===== src/rtl/adc_hyst_pkg.sv =====
// Shared types, default sizes and sample classification for the multi-channel
// ADC hysteresis comparator.
package adc_hyst_pkg;

   localparam int unsigned DEFAULT_DATA_W   = 12;
   localparam int unsigned DEFAULT_N_CH     = 4;
   localparam int unsigned DEFAULT_DEBOUNCE = 3;

   typedef enum logic [1:0] {
      ZONE_LOW,
      ZONE_MID,
      ZONE_HIGH
   } zone_e;

   // Values equal to a threshold are MID; an inverted threshold pair makes everything MID.
   function automatic zone_e classify(input logic [31:0] sample,
                                      input logic [31:0] lo,
                                      input logic [31:0] hi);
      if (lo >= hi) return ZONE_MID;
      if (sample < lo) return ZONE_LOW;
      if (sample > hi) return ZONE_HIGH;
      return ZONE_MID;
   endfunction

endpackage


===== src/rtl/adc_hyst_chan.sv =====
// One channel of the hysteresis comparator: debounce counter, can_move_fwd flag
// and a registered one-cycle trip pulse when the flag toggles.
module adc_hyst_chan
   import adc_hyst_pkg::*;
#(
   parameter int unsigned DEBOUNCE = DEFAULT_DEBOUNCE
) (
   input  logic  clk,
   input  logic  rst,
   input  logic  en_i,
   input  zone_e zone_i,
   output logic  flag_o,
   output logic  trip_o
);

   localparam int unsigned CNT_W = $clog2(DEBOUNCE + 1);

   logic [CNT_W-1:0] cnt_q, cnt_d;
   logic             flag_q, flag_d;
   logic             trip_q, trip_d;
   logic             opposite;

   assign opposite = flag_q ? (zone_i == ZONE_HIGH) : (zone_i == ZONE_LOW);

   always_comb begin
      cnt_d  = cnt_q;
      flag_d = flag_q;
      trip_d = 1'b0;
      if (en_i) begin
         if (!opposite) begin
            cnt_d = '0;
         end else if (cnt_q == CNT_W'(DEBOUNCE - 1)) begin
            cnt_d  = '0;
            flag_d = ~flag_q;
            trip_d = 1'b1;
         end else begin
            cnt_d = cnt_q + CNT_W'(1);
         end
      end
   end

   always_ff @(posedge clk or posedge rst) begin
      if (rst) begin
         cnt_q  <= '0;
         flag_q <= 1'b1;
         trip_q <= 1'b0;
      end else begin
         cnt_q  <= cnt_d;
         flag_q <= flag_d;
         trip_q <= trip_d;
      end
   end

   assign flag_o = flag_q;
   assign trip_o = trip_q;

endmodule


===== src/rtl/adc_hyst_multi.sv =====
// Multi-channel ADC hysteresis comparator: capture stage, then classify and debounce.
// Define ADC_HYST_RUNTIME_THR_EN to take thresholds from cfg_low_i/cfg_high_i.
module adc_hyst_multi
   import adc_hyst_pkg::*;
#(
   parameter int unsigned DATA_W   = DEFAULT_DATA_W,
   parameter int unsigned N_CH     = DEFAULT_N_CH,
   parameter int unsigned CH_W     = (N_CH > 1) ? $clog2(N_CH) : 1,
   parameter int unsigned X_HIGH   = 3000,
   parameter int unsigned X_LOW    = 1000,
   parameter int unsigned DEBOUNCE = DEFAULT_DEBOUNCE
) (
   input  logic              clk,
   input  logic              rst,
   input  logic              adc_ready_i,
   input  logic [CH_W-1:0]   adc_ch_i,
   input  logic [DATA_W-1:0] d_signal_i,
`ifdef ADC_HYST_RUNTIME_THR_EN
   input  logic [DATA_W-1:0] cfg_low_i,
   input  logic [DATA_W-1:0] cfg_high_i,
`endif
   output logic              adc_ack_o,
   output logic [N_CH-1:0]   can_move_fwd_o,
   output logic [N_CH-1:0]   trip_o,
   output logic              bad_ch_o
);

   logic              valid_q;
   logic [CH_W-1:0]   ch_q;
   logic [DATA_W-1:0] data_q;
   logic              bad_ch_q;
   logic [31:0]       thr_lo, thr_hi;
   logic              ch_bad;
   zone_e             zone;
   logic [N_CH-1:0]   chan_en;

`ifdef ADC_HYST_RUNTIME_THR_EN
   assign thr_lo = 32'(cfg_low_i);
   assign thr_hi = 32'(cfg_high_i);
`else
   assign thr_lo = X_LOW;
   assign thr_hi = X_HIGH;
`endif

   // Stage 1: every strobe is accepted, so the ack is just the registered valid.
   always_ff @(posedge clk or posedge rst) begin
      if (rst) begin
         valid_q <= 1'b0;
         ch_q    <= '0;
         data_q  <= '0;
      end else begin
         valid_q <= adc_ready_i;
         if (adc_ready_i) begin
            ch_q   <= adc_ch_i;
            data_q <= d_signal_i;
         end
      end
   end

   assign zone   = classify(32'(data_q), thr_lo, thr_hi);
   assign ch_bad = (32'(ch_q) >= N_CH);

   always_ff @(posedge clk or posedge rst) begin
      if (rst) begin
         bad_ch_q <= 1'b0;
      end else begin
         bad_ch_q <= valid_q && ch_bad;
      end
   end

   for (genvar i = 0; i < N_CH; i++) begin : g_chan
      assign chan_en[i] = valid_q && (32'(ch_q) == i);

      adc_hyst_chan #(
         .DEBOUNCE(DEBOUNCE)
      ) u_chan (
         .clk   (clk),
         .rst   (rst),
         .en_i  (chan_en[i]),
         .zone_i(zone),
         .flag_o(can_move_fwd_o[i]),
         .trip_o(trip_o[i])
      );
   end

   assign adc_ack_o = valid_q;
   assign bad_ch_o  = bad_ch_q;

endmodule

===== config.mk =====
export PLATFORM = asap7
export DESIGN_NAME = adc_hyst_multi
export DESIGN_NICKNAME = d
export VERILOG_FILES = /design/src/rtl/adc_hyst_pkg.sv /design/src/rtl/adc_hyst_chan.sv /design/src/rtl/adc_hyst_multi.sv
export SDC_FILE = /design/constraint.sdc
export NUM_CORES = 1
export LEC_CHECK = 0
export BUFFER_PORTS_ARGS = -buffer_cell BUFx4_ASAP7_75t_R
export CORE_AREA = 1.2 1.2 8 8.2
export CORNER = TC
export CTS_CLUSTER_SIZE = 40
export DETAILED_ROUTE_END_ITERATION = 10
export DIE_AREA = 0 0 9.2 9.4
export GPL_TIMING_DRIVEN = 0
export HOLD_SLACK_MARGIN = 5.0
export PLACE_DENSITY = 0.83
export REMOVE_ABC_BUFFERS = 1
export SLEW_MARGIN = 15
export SYNTH_ARGS = -nofsm -noshare
export SYNTH_HDL_FRONTEND = slang
export SYNTH_SLANG_ARGS = --single-unit

===== constraint.sdc =====
# times in ps, capacitances in fF
create_clock -name clk -period 280 [get_ports clk]
set_clock_uncertainty 20 [all_clocks]
set_input_delay 0 -clock clk [delete_from_list [all_inputs] [get_ports clk]]
set_output_delay 0 -clock clk [all_outputs]
set_load 2 [all_outputs]

# == Word-level counts from Yosys, hierarchy flattened ==
# Cells that the tools add are included.
# word_totals
mem_bits_rw,0
ff_bits,31
inputBits,17
mem_bits_ro,0
latch_bits,0
n_memories,0
# classes
mux,31
bitwise,4
n_reduce_logical,10
div_mod_pow,0
order_cmp,2
shift,0
addsub,4
eq_ne,8
multipliers,0
# op_table
op,n
2-to-1 mux 2 bit,12
2-to-1 mux 1 bit,19
"equality test 2 bit, second input constant",7
"greater-than comparator 12 bit, second input constant",1
"less-than comparator 12 x 10 -> 1 bit, second input constant",1
AND reduction 3 bit,4
"adder 2 x 1 -> 2 bit, second input constant",4
logical AND 1 bit,4
zero test 2 bit,2
inverter 1 bit,4
"equality test 2 x 1 -> 1 bit, second input constant",1

# == Longest topological paths before layout ==
# Gate-level depths: netlist of run 1.
# logic_depth
depth_word,9
depth_mapped,6
ltp_nobuf,4

# == By module ==
# From an unflattened synthesis of run 1, not the netlist that was laid out.
# hier_totals
hier_cells,158
area_unflattened_um2,22.468
# modules_own_cells
mod,area_per_inst_um2,cells_each,seq_area_each_um2,n_inst
adc_hyst_chan,2.931,21,1.516,4
adc_hyst_multi,10.745,74,5.686,1

# == Least setup slack after synthesis of run 1 ==
# No wires, ideal clock.
# synth_timing
kind,flip-flop to flip-flop
from,"register valid_q, in the netlist adc_ack_o"
to,register g_chan[0].u_chan.cnt_q[0]
arrival_ps,212.4
stages_incl_launch_ff,5
period_less_slack_ps,251.4
setup_slack_ps,28.6
setup_time_ps,19.0
path_buffers,0
path_cell_list,DFFASRHQNx1 > INVx2 > AND3x1 > AND5x1 > AO211x2
# synth_between
elab_chain_cells,1
# synth_rtl
item,line_no,source
from (decl),adc_hyst_multi.sv:28,logic valid_q;
from (signal assigned),adc_hyst_multi.sv:52,valid_q <= adc_ready_i;
logical AND 1 bit,adc_hyst_multi.sv:72,assign chan_en[i] = valid_q && (32'(ch_q) == i);
to (signal assigned),adc_hyst_chan.sv:48,cnt_q <= cnt_d;
to (decl),adc_hyst_chan.sv:18,"logic [CNT_W-1:0] cnt_q, cnt_d;"
# No other way between the ends.
# A chain may end at the register's enable or synchronous reset.

# == Worst setup path in the final report of run 1 ==
# layout_timing
from,register data_q[9]
to,register g_chan[0].u_chan.cnt_q[1]
# layout_between
elab_chain_cells,8
word_cells_on_any_way,12
classes_between,order compare (2); eq/ne (1); mux (8); reduce/logical (1)
# layout_rtl
item,line_no,source
from (decl),adc_hyst_multi.sv:30,logic [DATA_W-1:0] data_q;
from (signal assigned),adc_hyst_multi.sv:55,data_q <= d_signal_i;
greater-than comparator 12 bit,adc_hyst_pkg.sv:21,if (sample > hi) return ZONE_HIGH;
2-to-1 mux 1 bit (2 in a row),adc_hyst_pkg.sv:21,
2-to-1 mux 2 bit,adc_hyst_pkg.sv:22,return ZONE_MID;
2-to-1 mux 2 bit (*),adc_hyst_pkg.sv:21,
equality test 2 bit / zero test 2 bit (equally long branches),adc_hyst_chan.sv:23,assign opposite = flag_q ? (zone_i == ZONE_HIGH) : (zone_i == ZONE_LOW);
2-to-1 mux 1 bit (*),adc_hyst_chan.sv:23,
2-to-1 mux 2 bit (*),adc_hyst_chan.sv:30,if (!opposite) begin
# Every way passes the cells marked *; elsewhere a longest branch is shown, timed or not. The select of a mux whose other input is x is not followed.

==> flow_metrics.py, run 1 <==
metrics = {
    "critical_path": {
        "cp_data_arrival_time_ps": 284,
        "slowest_delay_ps": 73,
        "required_ps": 293,
        "path_delay_family": "compound AO/OA/AOI/OAI gates",
        "cp-start-kind": "register",
        "slowest_stage": "DFFASRHQNx1",
        "critPathBufInv": 0,
        "cp_max_fo": 15,
        "path_cells": "OR4x1 > NOR2x1 > AO21x2 > AO211x2",
        "criticalPathCategory": "register to register",
        "endpoint_kind": "register",
    },
    "yosys": {
        "synth-seq-cells": 31,
        "synthCells": 174,
        "mappedNetlistArea_um2": 25.4,
        "seq_area_frac_synth_pct": 46.2,
        "avgSynthCellArea_um2": 0.146,
        "synth.distinct_cells": 27,
        "yosysWarnings": 1,
    },
    "global_routing": {
        "overflow": 0,
        "grt_pass1_wl_um": 833,
        "grt_max_degree": 32,
        "grt_pass1_vias": 1906,
        "grt_util_all_layers_pct": 7.38,
    },
    "timing": {
        "max_freq_ghz": 3.68,
        "slew_headroom_pct": 25.7,
        "fin_crit_sh_pct": 97.0,
        "setup_violations": 0,
        "rsz0062_at_grt": "no",
        "finalHoldViolations": 0,
        "slew_violations": 0,
        "finalHoldWorstSlack_ps": 7.92,
        "finalCriticalPeriod_ps": 271,
        "setup_tns_ps": 0,
        "worstMarginPinSlew_ps": 238,
    },
    "layout": {
        "design_area_um2": 35.2,
        "nNetsFinal": 306,
        "area_growth_pct": 38.3,
        "fin_util_pct": 77.2,
        "layout_commonest_cell": "BUFx2",
        "stdcell_count": 339,
        "fillers": 215,
        "n_antenna_cell": 0,
        "final_cell_mix": "BUFx2, DFFASRHQNx1, TIEHIx1",
        "drive_gt1_share_pct": 47.4,
    },
    "placement": {
        "io_buffers": 25,
        "placedCellCount": 263,
        "placed_area_um2": 29.2,
        "gp_congestion": 0.498,
        "post-dp-hpwl_um": 290,
    },
    "power": {
        "ir_drop_v": 0.00271,
        "p_leak_nw": 25.5,
        "power.density_nw_per_um2": 8040,
    },
    "floorplanning": {
        "core_area_um2": 45.6,
        "ioPinCount": 27,
        "initial_core_util_pct": 55.8,
        "die_y_um": 9.40,
        "rows": 25,
        "die_w_um": 9.20,
        "dieArea_um2": 86.5,
    },
    "route": {
        "drtPass1Iterations": 2,
        "drtIter0Drc": 16,
        "vias": 2064,
        "m4_length_um": 47,
        "drc_errors": 0,
        "ant_nets": 0,
        "drt_wl_total_um": 519,
        "wl_m3_um": 281,
        "drt-wirelength-per-cell_um": 1.53,
        "vias_per_cell": 6.09,
        "highest_layer": "M5",
        "wirelength_m2_um": 172,
    },
    "clock_network": {
        "numCtsBuffers": 5,
        "clock-sinks": 31,
        "clkLatencyLatePin_ps": 51,
        "cts_tree": "done",
        "clk_pin_slew_ps": 31,
        "cts_buffer_depth": 2,
        "root_buffer": "BUFx2",
        "htree_levels": 2,
    },
    "status": {
        "status": "completed",
    },
    "job": {
        "max_cap_viol_count": 0,
    },
    "hold_path": {
        "hold_class": "primary input to register",
    },
}
[registers in the layout, indices dropped and copies added, names as in the netlist]
name / flops
adc_ack_o: 1
ch_q: 2
data_q: 12
g_chan.u_chan.cnt_q: 8
g_chan.u_chan.flag_o: 4
g_chan.u_chan.trip_o: 4
[per-layer routing]
layer  GRT usage [%]  vias to the layer above
M7                 0                        -
M6                 0                        0
M5              2.31                        0
M4              2.78                       18
M3              16.8                      131
M2              13.7                     1118
M1                 -                      797
[worst reg2reg max path, stage by stage, from the launching register on]
cell	delay (ps)
DFFASRHQNx1	73
OR4x1	53
NOR2x1	18
AO21x2	45
AO211x2	44
[where the power goes]
part / internal (mW) / switching [mW]
Combinational: 0.0416 / 0.0357
Sequential: 0.104 / 0.0134
Clock: 0.0449 / 0.0430
Total: 0.191 / 0.0920
[kinds of logic after synthesis]
family | share of synthesized area [%]
AOI/OAI and AO/OA | 22.6
DFF | 46.2
and+or+nand+nor | 21.5
other | 0.344
buffers and inverters | 9.28
[per-stage QoR]
| stage | power (mW) | setup WS (ps) |
|---|---|---|
| after floorplan | 0.160 | -5.02 |
| after global placement | 0.172 | -26.1 |
| after detailed placement | 0.173 | -29.0 |
| after CTS | 0.274 | 3.27 |
| after global routing | 0.292 | 1.73 |
| final | 0.283 | 8.52 |
[cell usage after synthesis]
master / instances / area share, %
OA21x2: 22 / 8.8
TIEHIx1: 1 / 0.17
TIELOx1: 1 / 0.17
OAI21x1: 1 / 0.46
BUFx2: 12 / 3.4
AO21x1: 8 / 2.8
OR5x1: 3 / 1.4
AND4x1: 8 / 3.2
DFFASRHQNx1: 31 / 46
AND4x2: 1 / 0.46
NOR2x1: 12 / 4.1
AOI21x1: 11 / 5.0
BUFx3: 1 / 0.34
AND3x1: 5 / 1.7
OR4x1: 1 / 0.40
BUFx12f: 1 / 1.0
AND2x2: 2 / 0.69
AND5x1: 8 / 3.7
AOI211x1: 1 / 0.69
AO211x2: 4 / 3.7
AO21x2: 3 / 1.2
INVx2: 1 / 0.23
NOR3x1: 1 / 0.63
OR4x2: 1 / 0.46
INVx1: 18 / 3.1
BUFx6f: 2 / 1.1
NAND2x1: 14 / 4.8
[final timing paths]
kind	depth (start not counted)	end	from	slack, ps
hold / removal	5	ch_q[0]	adc_ch_i[0]	8
setup / recovery	4	g_chan[0].u_chan.cnt_q[1]	data_q[9]	9
setup reg to reg	4	g_chan[0].u_chan.cnt_q[1]	data_q[9]	9
hold reg to reg	2	g_chan[1].u_chan.cnt_q[0]	g_chan[1].u_chan.cnt_q[0]	63
min in group asynchronous	5	g_chan[2].u_chan.cnt_q[1]	rst	14
max in group asynchronous	5	g_chan[3].u_chan.flag_o	rst	154
[repair_timing]
action	4_1_cts	5_1_grt
pin swaps	0	1
setup buffers	4	5
gates resized for setup	1	0
setup endpoints to repair	11	4
hold buffers	52	8
endpoints found under the hold margin	35	36
[area by class of cell]
type	instances	area, µm²	share of cell area, %
Clock buffer	7	0.744	2.11
Inverter	19	0.860	2.45
Multi-Input combinational cell	106	11.3	32.0
Sequential cell	31	11.8	33.4
Tap cell	50	1.46	4.14
Tie cell	32	1.40	3.98
Timing Repair Buffer	94	7.71	21.9
(Power assumes the default switching activity.)
==> inputs of run 2 (changes only) <==
--- a/config.mk
+++ b/config.mk
@@ -6,14 +6,15 @@
 export NUM_CORES = 1
 export LEC_CHECK = 0
 export BUFFER_PORTS_ARGS = -buffer_cell BUFx4_ASAP7_75t_R
-export CORE_AREA = 1.2 1.2 8 8.2
+export CORE_AREA = 1.2 1.2 8.3 8.5
 export CORNER = TC
 export CTS_CLUSTER_SIZE = 40
 export DETAILED_ROUTE_END_ITERATION = 10
-export DIE_AREA = 0 0 9.2 9.4
+export DIE_AREA = 0 0 9.5 9.7
 export GPL_TIMING_DRIVEN = 0
 export HOLD_SLACK_MARGIN = 5.0
-export PLACE_DENSITY = 0.83
+export MAX_ROUTING_LAYER = M5
+export PLACE_DENSITY = 0.81
 export REMOVE_ABC_BUFFERS = 1
 export SLEW_MARGIN = 15
 export SYNTH_ARGS = -nofsm -noshare
==> constraint.sdc (replaced) <==
# times in ps, capacitances in fF
create_clock -name clk -period 230 [get_ports clk]
set_clock_uncertainty 20 [all_clocks]
set_input_delay 0 -clock clk [delete_from_list [all_inputs] [get_ports clk]]
set_output_delay 0 -clock clk [all_outputs]
set_load 2 [all_outputs]
==> run 2 against run 1 <==
  * Critical path type unchanged
  * Sequential power increased by 19%
  * Clock power increased by 23%
  * The run now ends with negative setup slack unresolved
  * Core utilization decreased by 2.8 points
  * Count of clock-buffer cells in the layout unchanged
  * Die area increased by 6.6%
  * Hold slack improved by 1.0 ps
  * Register-to-register slack got worse by 35 ps
  * First-iteration DRC count increased by 94%
==> flow_metrics.py, run 2 (same netlist as run 1, synthesis figures left out) <==
metrics = {
    "layout": {
        "final_cell_mix": "BUFx2, DFFASRHQNx1, TIEHIx1",
        "area_growth_pct": 44.1,
        "design_area_um2": 36.7,
        "largest_reg_flops": 12,
        "stdcell_count": 355,
        "drive_gt1_share_pct": 51.2,
        "largestRegisters": "data_q (12), g_chan.u_chan.cnt_q (8)",
        "layout_commonest_cell": "BUFx2",
        "fillers": 199,
        "ff_latch_area_um2": 11.8,
        "fin_util_pct": 74.4,
        "multi_input_comb_area_um2": 11.5,
        "n_antenna_cell": 0,
        "nNetsFinal": 320,
        "largest_register": "data_q",
    },
    "critical_path": {
        "endpoint_kind": "register",
        "criticalPathCategory": "register to register",
        "cp-start-kind": "register",
        "r2r_slack_ps": -27,
        "cp_data_arrival_time_ps": 269,
        "r2r-end": "g_chan[0].u_chan.cnt_q[1]",
        "cp_max_fo": 8,
        "worstRegToRegCells": 4,
        "timing.rr.start": "data_q[8]",
        "required_ps": 242,
    },
    "power": {
        "p_leak_nw": 27.3,
        "ir_drop_v": 0.00261,
        "power.density_nw_per_um2": 9680,
        "power_mw": 0.355,
    },
    "global_routing": {
        "grt_util_all_layers_pct": 9.96,
        "grt_pass1_vias": 2033,
        "grt_pass1_wl_um": 918,
        "overflow": 0,
        "grt_max_degree": 32,
    },
    "timing": {
        "slew_violations": 0,
        "fin_crit_sh_pct": 112,
        "setup_violations": 16,
        "max_freq_ghz": 3.89,
        "worstMarginPinSlew_ps": 234,
        "setup_tns_ps": -305,
        "finalHoldWorstSlack_ps": 8.92,
        "rsz0062_at_grt": "yes",
        "fin_ws_ps": -26.9,
        "finalCriticalPeriod_ps": 257,
        "finalHoldViolations": 0,
        "slew_headroom_pct": 26.9,
    },
    "route": {
        "drt_wl_total_um": 554,
        "drtIter0Drc": 31,
        "drc_errors": 0,
        "ant_nets": 0,
        "vias_per_cell": 5.96,
        "vias": 2116,
        "drtPass1Iterations": 3,
        "drt-wirelength-per-cell_um": 1.56,
    },
    "job": {
        "max_cap_viol_count": 0,
    },
    "floorplanning": {
        "die_y_um": 9.70,
        "rows": 26,
        "initial_core_util_pct": 51.6,
        "die_w_um": 9.50,
        "core_area_um2": 49.3,
        "ioPinCount": 27,
        "dieArea_um2": 92.2,
    },
    "clock_network": {
        "numCtsBuffers": 5,
        "clk_pin_slew_ps": 29,
        "cts_tree": "done",
        "htree_levels": 2,
        "cts_buffer_depth": 2,
        "clock-sinks": 31,
        "clkLatencyLatePin_ps": 51,
        "root_buffer": "BUFx2",
    },
    "hold_path": {
        "hold_class": "primary input to register",
        "min_to": "data_q[10]",
        "worstHoldStart": "d_signal_i[10]",
        "hold_depth": 5,
    },
    "placement": {
        "dp_slack_ps": -81.2,
        "post-dp-hpwl_um": 291,
        "gp_congestion": 0.508,
        "placedCellCount": 265,
        "placed_area_um2": 29.3,
        "io_buffers": 25,
    },
    "status": {
        "status": "finished, violations left",
        "violations": "negative setup slack",
    },
}
==> run 2: changes by cell type in the layout (fill, tap and decap cells not counted) <==
cell	delta
NOR3x1	-1
BUFx2	+3
BUFx6f	+1
INVx1	-1
AO21x2	+1
AND3x2	+2
NOR3x2	+1
INVx2	+1
AND3x1	-2
BUFx3	+9
==> run 2: worst max-delay path, cell delays in order (launching register included) <==
cell         delay, ps
DFFASRHQNx1         71
OR4x1               53
NOR2x1              22
AO21x2              38
AO211x2             33
==> run 2: cell type report <==
| type | count | share of cell area [%] |
|---|---|---|
| multi-input combinational | 107 | 31.4 |
| clock buffer | 7 | 2.03 |
| inverter | 19 | 2.39 |
| timing repair buffer | 107 | 24.2 |
| tie | 32 | 3.82 |
| sequential | 31 | 32.0 |
| tap | 52 | 4.14 |
==> run 2: worst max-delay path by stage <==
| stage | start | to | slack, ps | depth (start not counted) |
|---|---|---|---|---|
| 3_5_place_dp | data_q[7] | g_chan[0].u_chan.cnt_q[1] | -81 | 4 |
| 4_1_cts | data_q[6] | g_chan[0].u_chan.cnt_q[1] | -21 | 4 |
| 6_report | data_q[8] | g_chan[0].u_chan.cnt_q[1] | -27 | 4 |
| 5_1_grt | data_q[8] | g_chan[0].u_chan.cnt_q[1] | -34 | 4 |
| 3_3_place_gp | data_q[9] | g_chan[0].u_chan.cnt_q[0] | -76 | 4 |
| 2_1_floorplan | data_q[9] | g_chan[0].u_chan.cnt_q[0] | -55 | 4 |
==> run 2: per-layer routing <==
metal / wire (µm) / GRT usage (%)
M7: 0 / -
M6: 0 / -
M5: 15 / 1.91
M4: 49 / 3.04
M3: 302 / 16.8
M2: 187 / 15.2
==> run 2: repair_timing <==
item	CTS	global route
gates cloned	1	0
hold endpoints to repair	41	28
endpoints found under the setup margin	16	17
hold buffers	61	2
pin swaps	9	8
setup buffers	17	2
resized for setup	5	1
==> run 2: power breakdown <==
group,switching [mW],internal [mW]
logic,0.0491,0.0575
clock network,0.0528,0.0547
registers,0.0138,0.127
==> inputs of run 3 (changes only) <==
--- a/config.mk
+++ b/config.mk
@@ -20,3 +20,4 @@
 export SYNTH_ARGS = -nofsm -noshare
 export SYNTH_HDL_FRONTEND = slang
 export SYNTH_SLANG_ARGS = --single-unit
+export TNS_END_PERCENT = 20
==> run 3 against run 2 <==
  * The flow still finishes with violations (negative setup slack)
  * Via count is 1.3% lower
  * Critical path depth stayed put
  * Core utilization is 0.36 points lower
  * Maximum frequency hardly changed
  * Clock power hardly changed
  * Cell count is 0.56% lower
  * Power is 0.65% lower
  * Sequential power hardly changed
  * Non-clock buffer count is 2 lower
  * Register-to-register slack hardly changed
  * Hold slack better by 0.67 ps
  * Critical endpoint unchanged
==> flow_metrics.py, run 3 (same netlist as run 1, synthesis figures left out) <==
metrics = {
    "hold_path": {
        "hold_class": "primary input to register",
    },
    "critical_path": {
        "slowest_stage": "DFFASRHQNx1",
        "r2r_slack_ps": -27,
        "path_delay_family": "simple AND/OR/NAND/NOR gates",
        "criticalPathCategory": "register to register",
        "cp_data_arrival_time_ps": 269,
        "cp-start-kind": "register",
        "endpoint_kind": "register",
        "slowest_delay_ps": 71,
        "critPathBufInv": 0,
        "cp_max_fo": 8,
        "path_cells": "OR4x1 > NOR2x1 > AO21x2 > AO211x2",
        "required_ps": 242,
    },
    "timing": {
        "max_freq_ghz": 3.89,
        "finalCriticalPeriod_ps": 257,
        "finalHoldViolations": 0,
        "setup_violations": 16,
        "fin_crit_sh_pct": 112,
        "worstMarginPinSlew_ps": 232,
        "slew_violations": 0,
        "fin_ws_ps": -27.1,
        "rsz0062_at_grt": "yes",
        "slew_headroom_pct": 27.6,
    },
    "route": {
        "wirelength_m2_um": 180,
        "highest_layer": "M5",
        "drc_errors": 0,
        "drt-wirelength-per-cell_um": 1.56,
        "drtIter0Drc": 26,
        "drt_wl_total_um": 549,
        "ant_nets": 0,
        "vias_per_cell": 5.92,
        "vias": 2088,
        "wl_m3_um": 305,
        "drtPass1Iterations": 3,
        "m4_length_um": 47,
    },
    "floorplanning": {
        "initial_core_util_pct": 51.6,
        "dieArea_um2": 92.2,
        "ioPinCount": 27,
        "rows": 26,
        "die_y_um": 9.70,
        "die_w_um": 9.50,
        "core_area_um2": 49.3,
    },
    "placement": {
        "io_buffers": 25,
        "placed_area_um2": 29.3,
        "gp_congestion": 0.508,
        "post-dp-hpwl_um": 291,
        "placedCellCount": 265,
    },
    "global_routing": {
        "grt_pass1_vias": 2032,
        "grt_max_degree": 32,
        "grt_util_all_layers_pct": 9.96,
        "overflow": 0,
        "grt_pass1_wl_um": 918,
    },
    "layout": {
        "area_growth_pct": 43.4,
        "fin_util_pct": 74.1,
        "n_antenna_cell": 0,
        "fillers": 204,
        "layout_commonest_cell": "BUFx2",
        "largestRegisters": "data_q (12), g_chan.u_chan.cnt_q (8)",
        "final_cell_mix": "BUFx2, DFFASRHQNx1, TIEHIx1",
        "drive_gt1_share_pct": 50.8,
        "largest_reg_flops": 12,
        "stdcell_count": 353,
        "nNetsFinal": 318,
        "largest_register": "data_q",
        "design_area_um2": 36.5,
    },
    "clock_network": {
        "numCtsBuffers": 5,
        "clk_pin_slew_ps": 29,
        "cts_tree": "done",
        "clkLatencyLatePin_ps": 51,
        "cts_buffer_depth": 2,
        "root_buffer": "BUFx2",
        "clock-sinks": 31,
        "htree_levels": 2,
    },
    "power": {
        "ir_drop_v": 0.00260,
        "power_mw": 0.353,
        "p_leak_nw": 27.1,
        "power.density_nw_per_um2": 9670,
    },
    "status": {
        "status": "finished, violations left",
        "violations": "negative setup slack",
    },
    "job": {
        "max_cap_viol_count": 0,
    },
}
[run 3: cell count changes in the layout (fill, tap and decap cells not counted), sizes merged]
cell	previous run	this run
BUF	114	112
[run 3: area by class of cell]
| cell class | count | area [µm²] | share of cell area, % |
|---|---|---|---|
| multi-input cells | 107 | 11.5 | 31.6 |
| repair buffers | 105 | 8.69 | 23.8 |
| inverters | 19 | 0.875 | 2.40 |
| clock buffers | 7 | 0.744 | 2.04 |
| tie cells | 32 | 1.40 | 3.84 |
| well taps | 52 | 1.52 | 4.16 |
| flip-flops and latches | 31 | 11.8 | 32.2 |
[run 3: timing repair]
item | in CTS | in global routing
cloned | 1 | 0
hold buffers | 61 | 2
endpoints found under the setup margin | 16 | 17
endpoints found under the hold margin | 41 | 28
pin swaps | 9 | 6
setup buffers | 17 | 0
resized for setup | 5 | 1
[run 3: worst paths after layout]
kind,start,endpoint,depth (start not counted)
min in group asynchronous,rst,data_q[2],5
hold / removal,d_signal_i[10],data_q[10],5
setup / recovery,data_q[8],g_chan[0].u_chan.cnt_q[1],4
setup reg to reg,data_q[8],g_chan[0].u_chan.cnt_q[1],4
hold reg to reg,g_chan[1].u_chan.cnt_q[0],g_chan[1].u_chan.cnt_q[0],2
max in group asynchronous,rst,g_chan[0].u_chan.flag_o,5
[run 3: tightest hold or removal path, stage by stage]
cell and delay [ps]:
BUFx2 15, BUFx4 24, BUFx2 19, OA21x2 22, BUFx2 17
[run 3: layer usage]
metal	track usage, %	vias to the layer above
M7	-	-
M6	-	0
M5	1.91	0
M4	3.04	26
M3	16.8	111
M2	15.2	1129
M1	-	822
[run 3: per-stage QoR]
step	setup TNS, ps	hold slack (ps)	setup slack (ps)
final	-307	9.59	-27.1
after global routing	-403	5.30	-34.6
after CTS	-214	5.94	-20.9
after detailed placement	-928	-6.51	-81.2
after global placement	-872	-6.53	-75.6
after floorplan	-596	-30.4	-55.0
[run 3: power breakdown]
group	total (mW)	switching, mW	internal (mW)
Clock	0.107	0.0523	0.0547
Sequential	0.141	0.0138	0.127
Combinational	0.105	0.0485	0.0562
Total	0.353	0.115	0.238
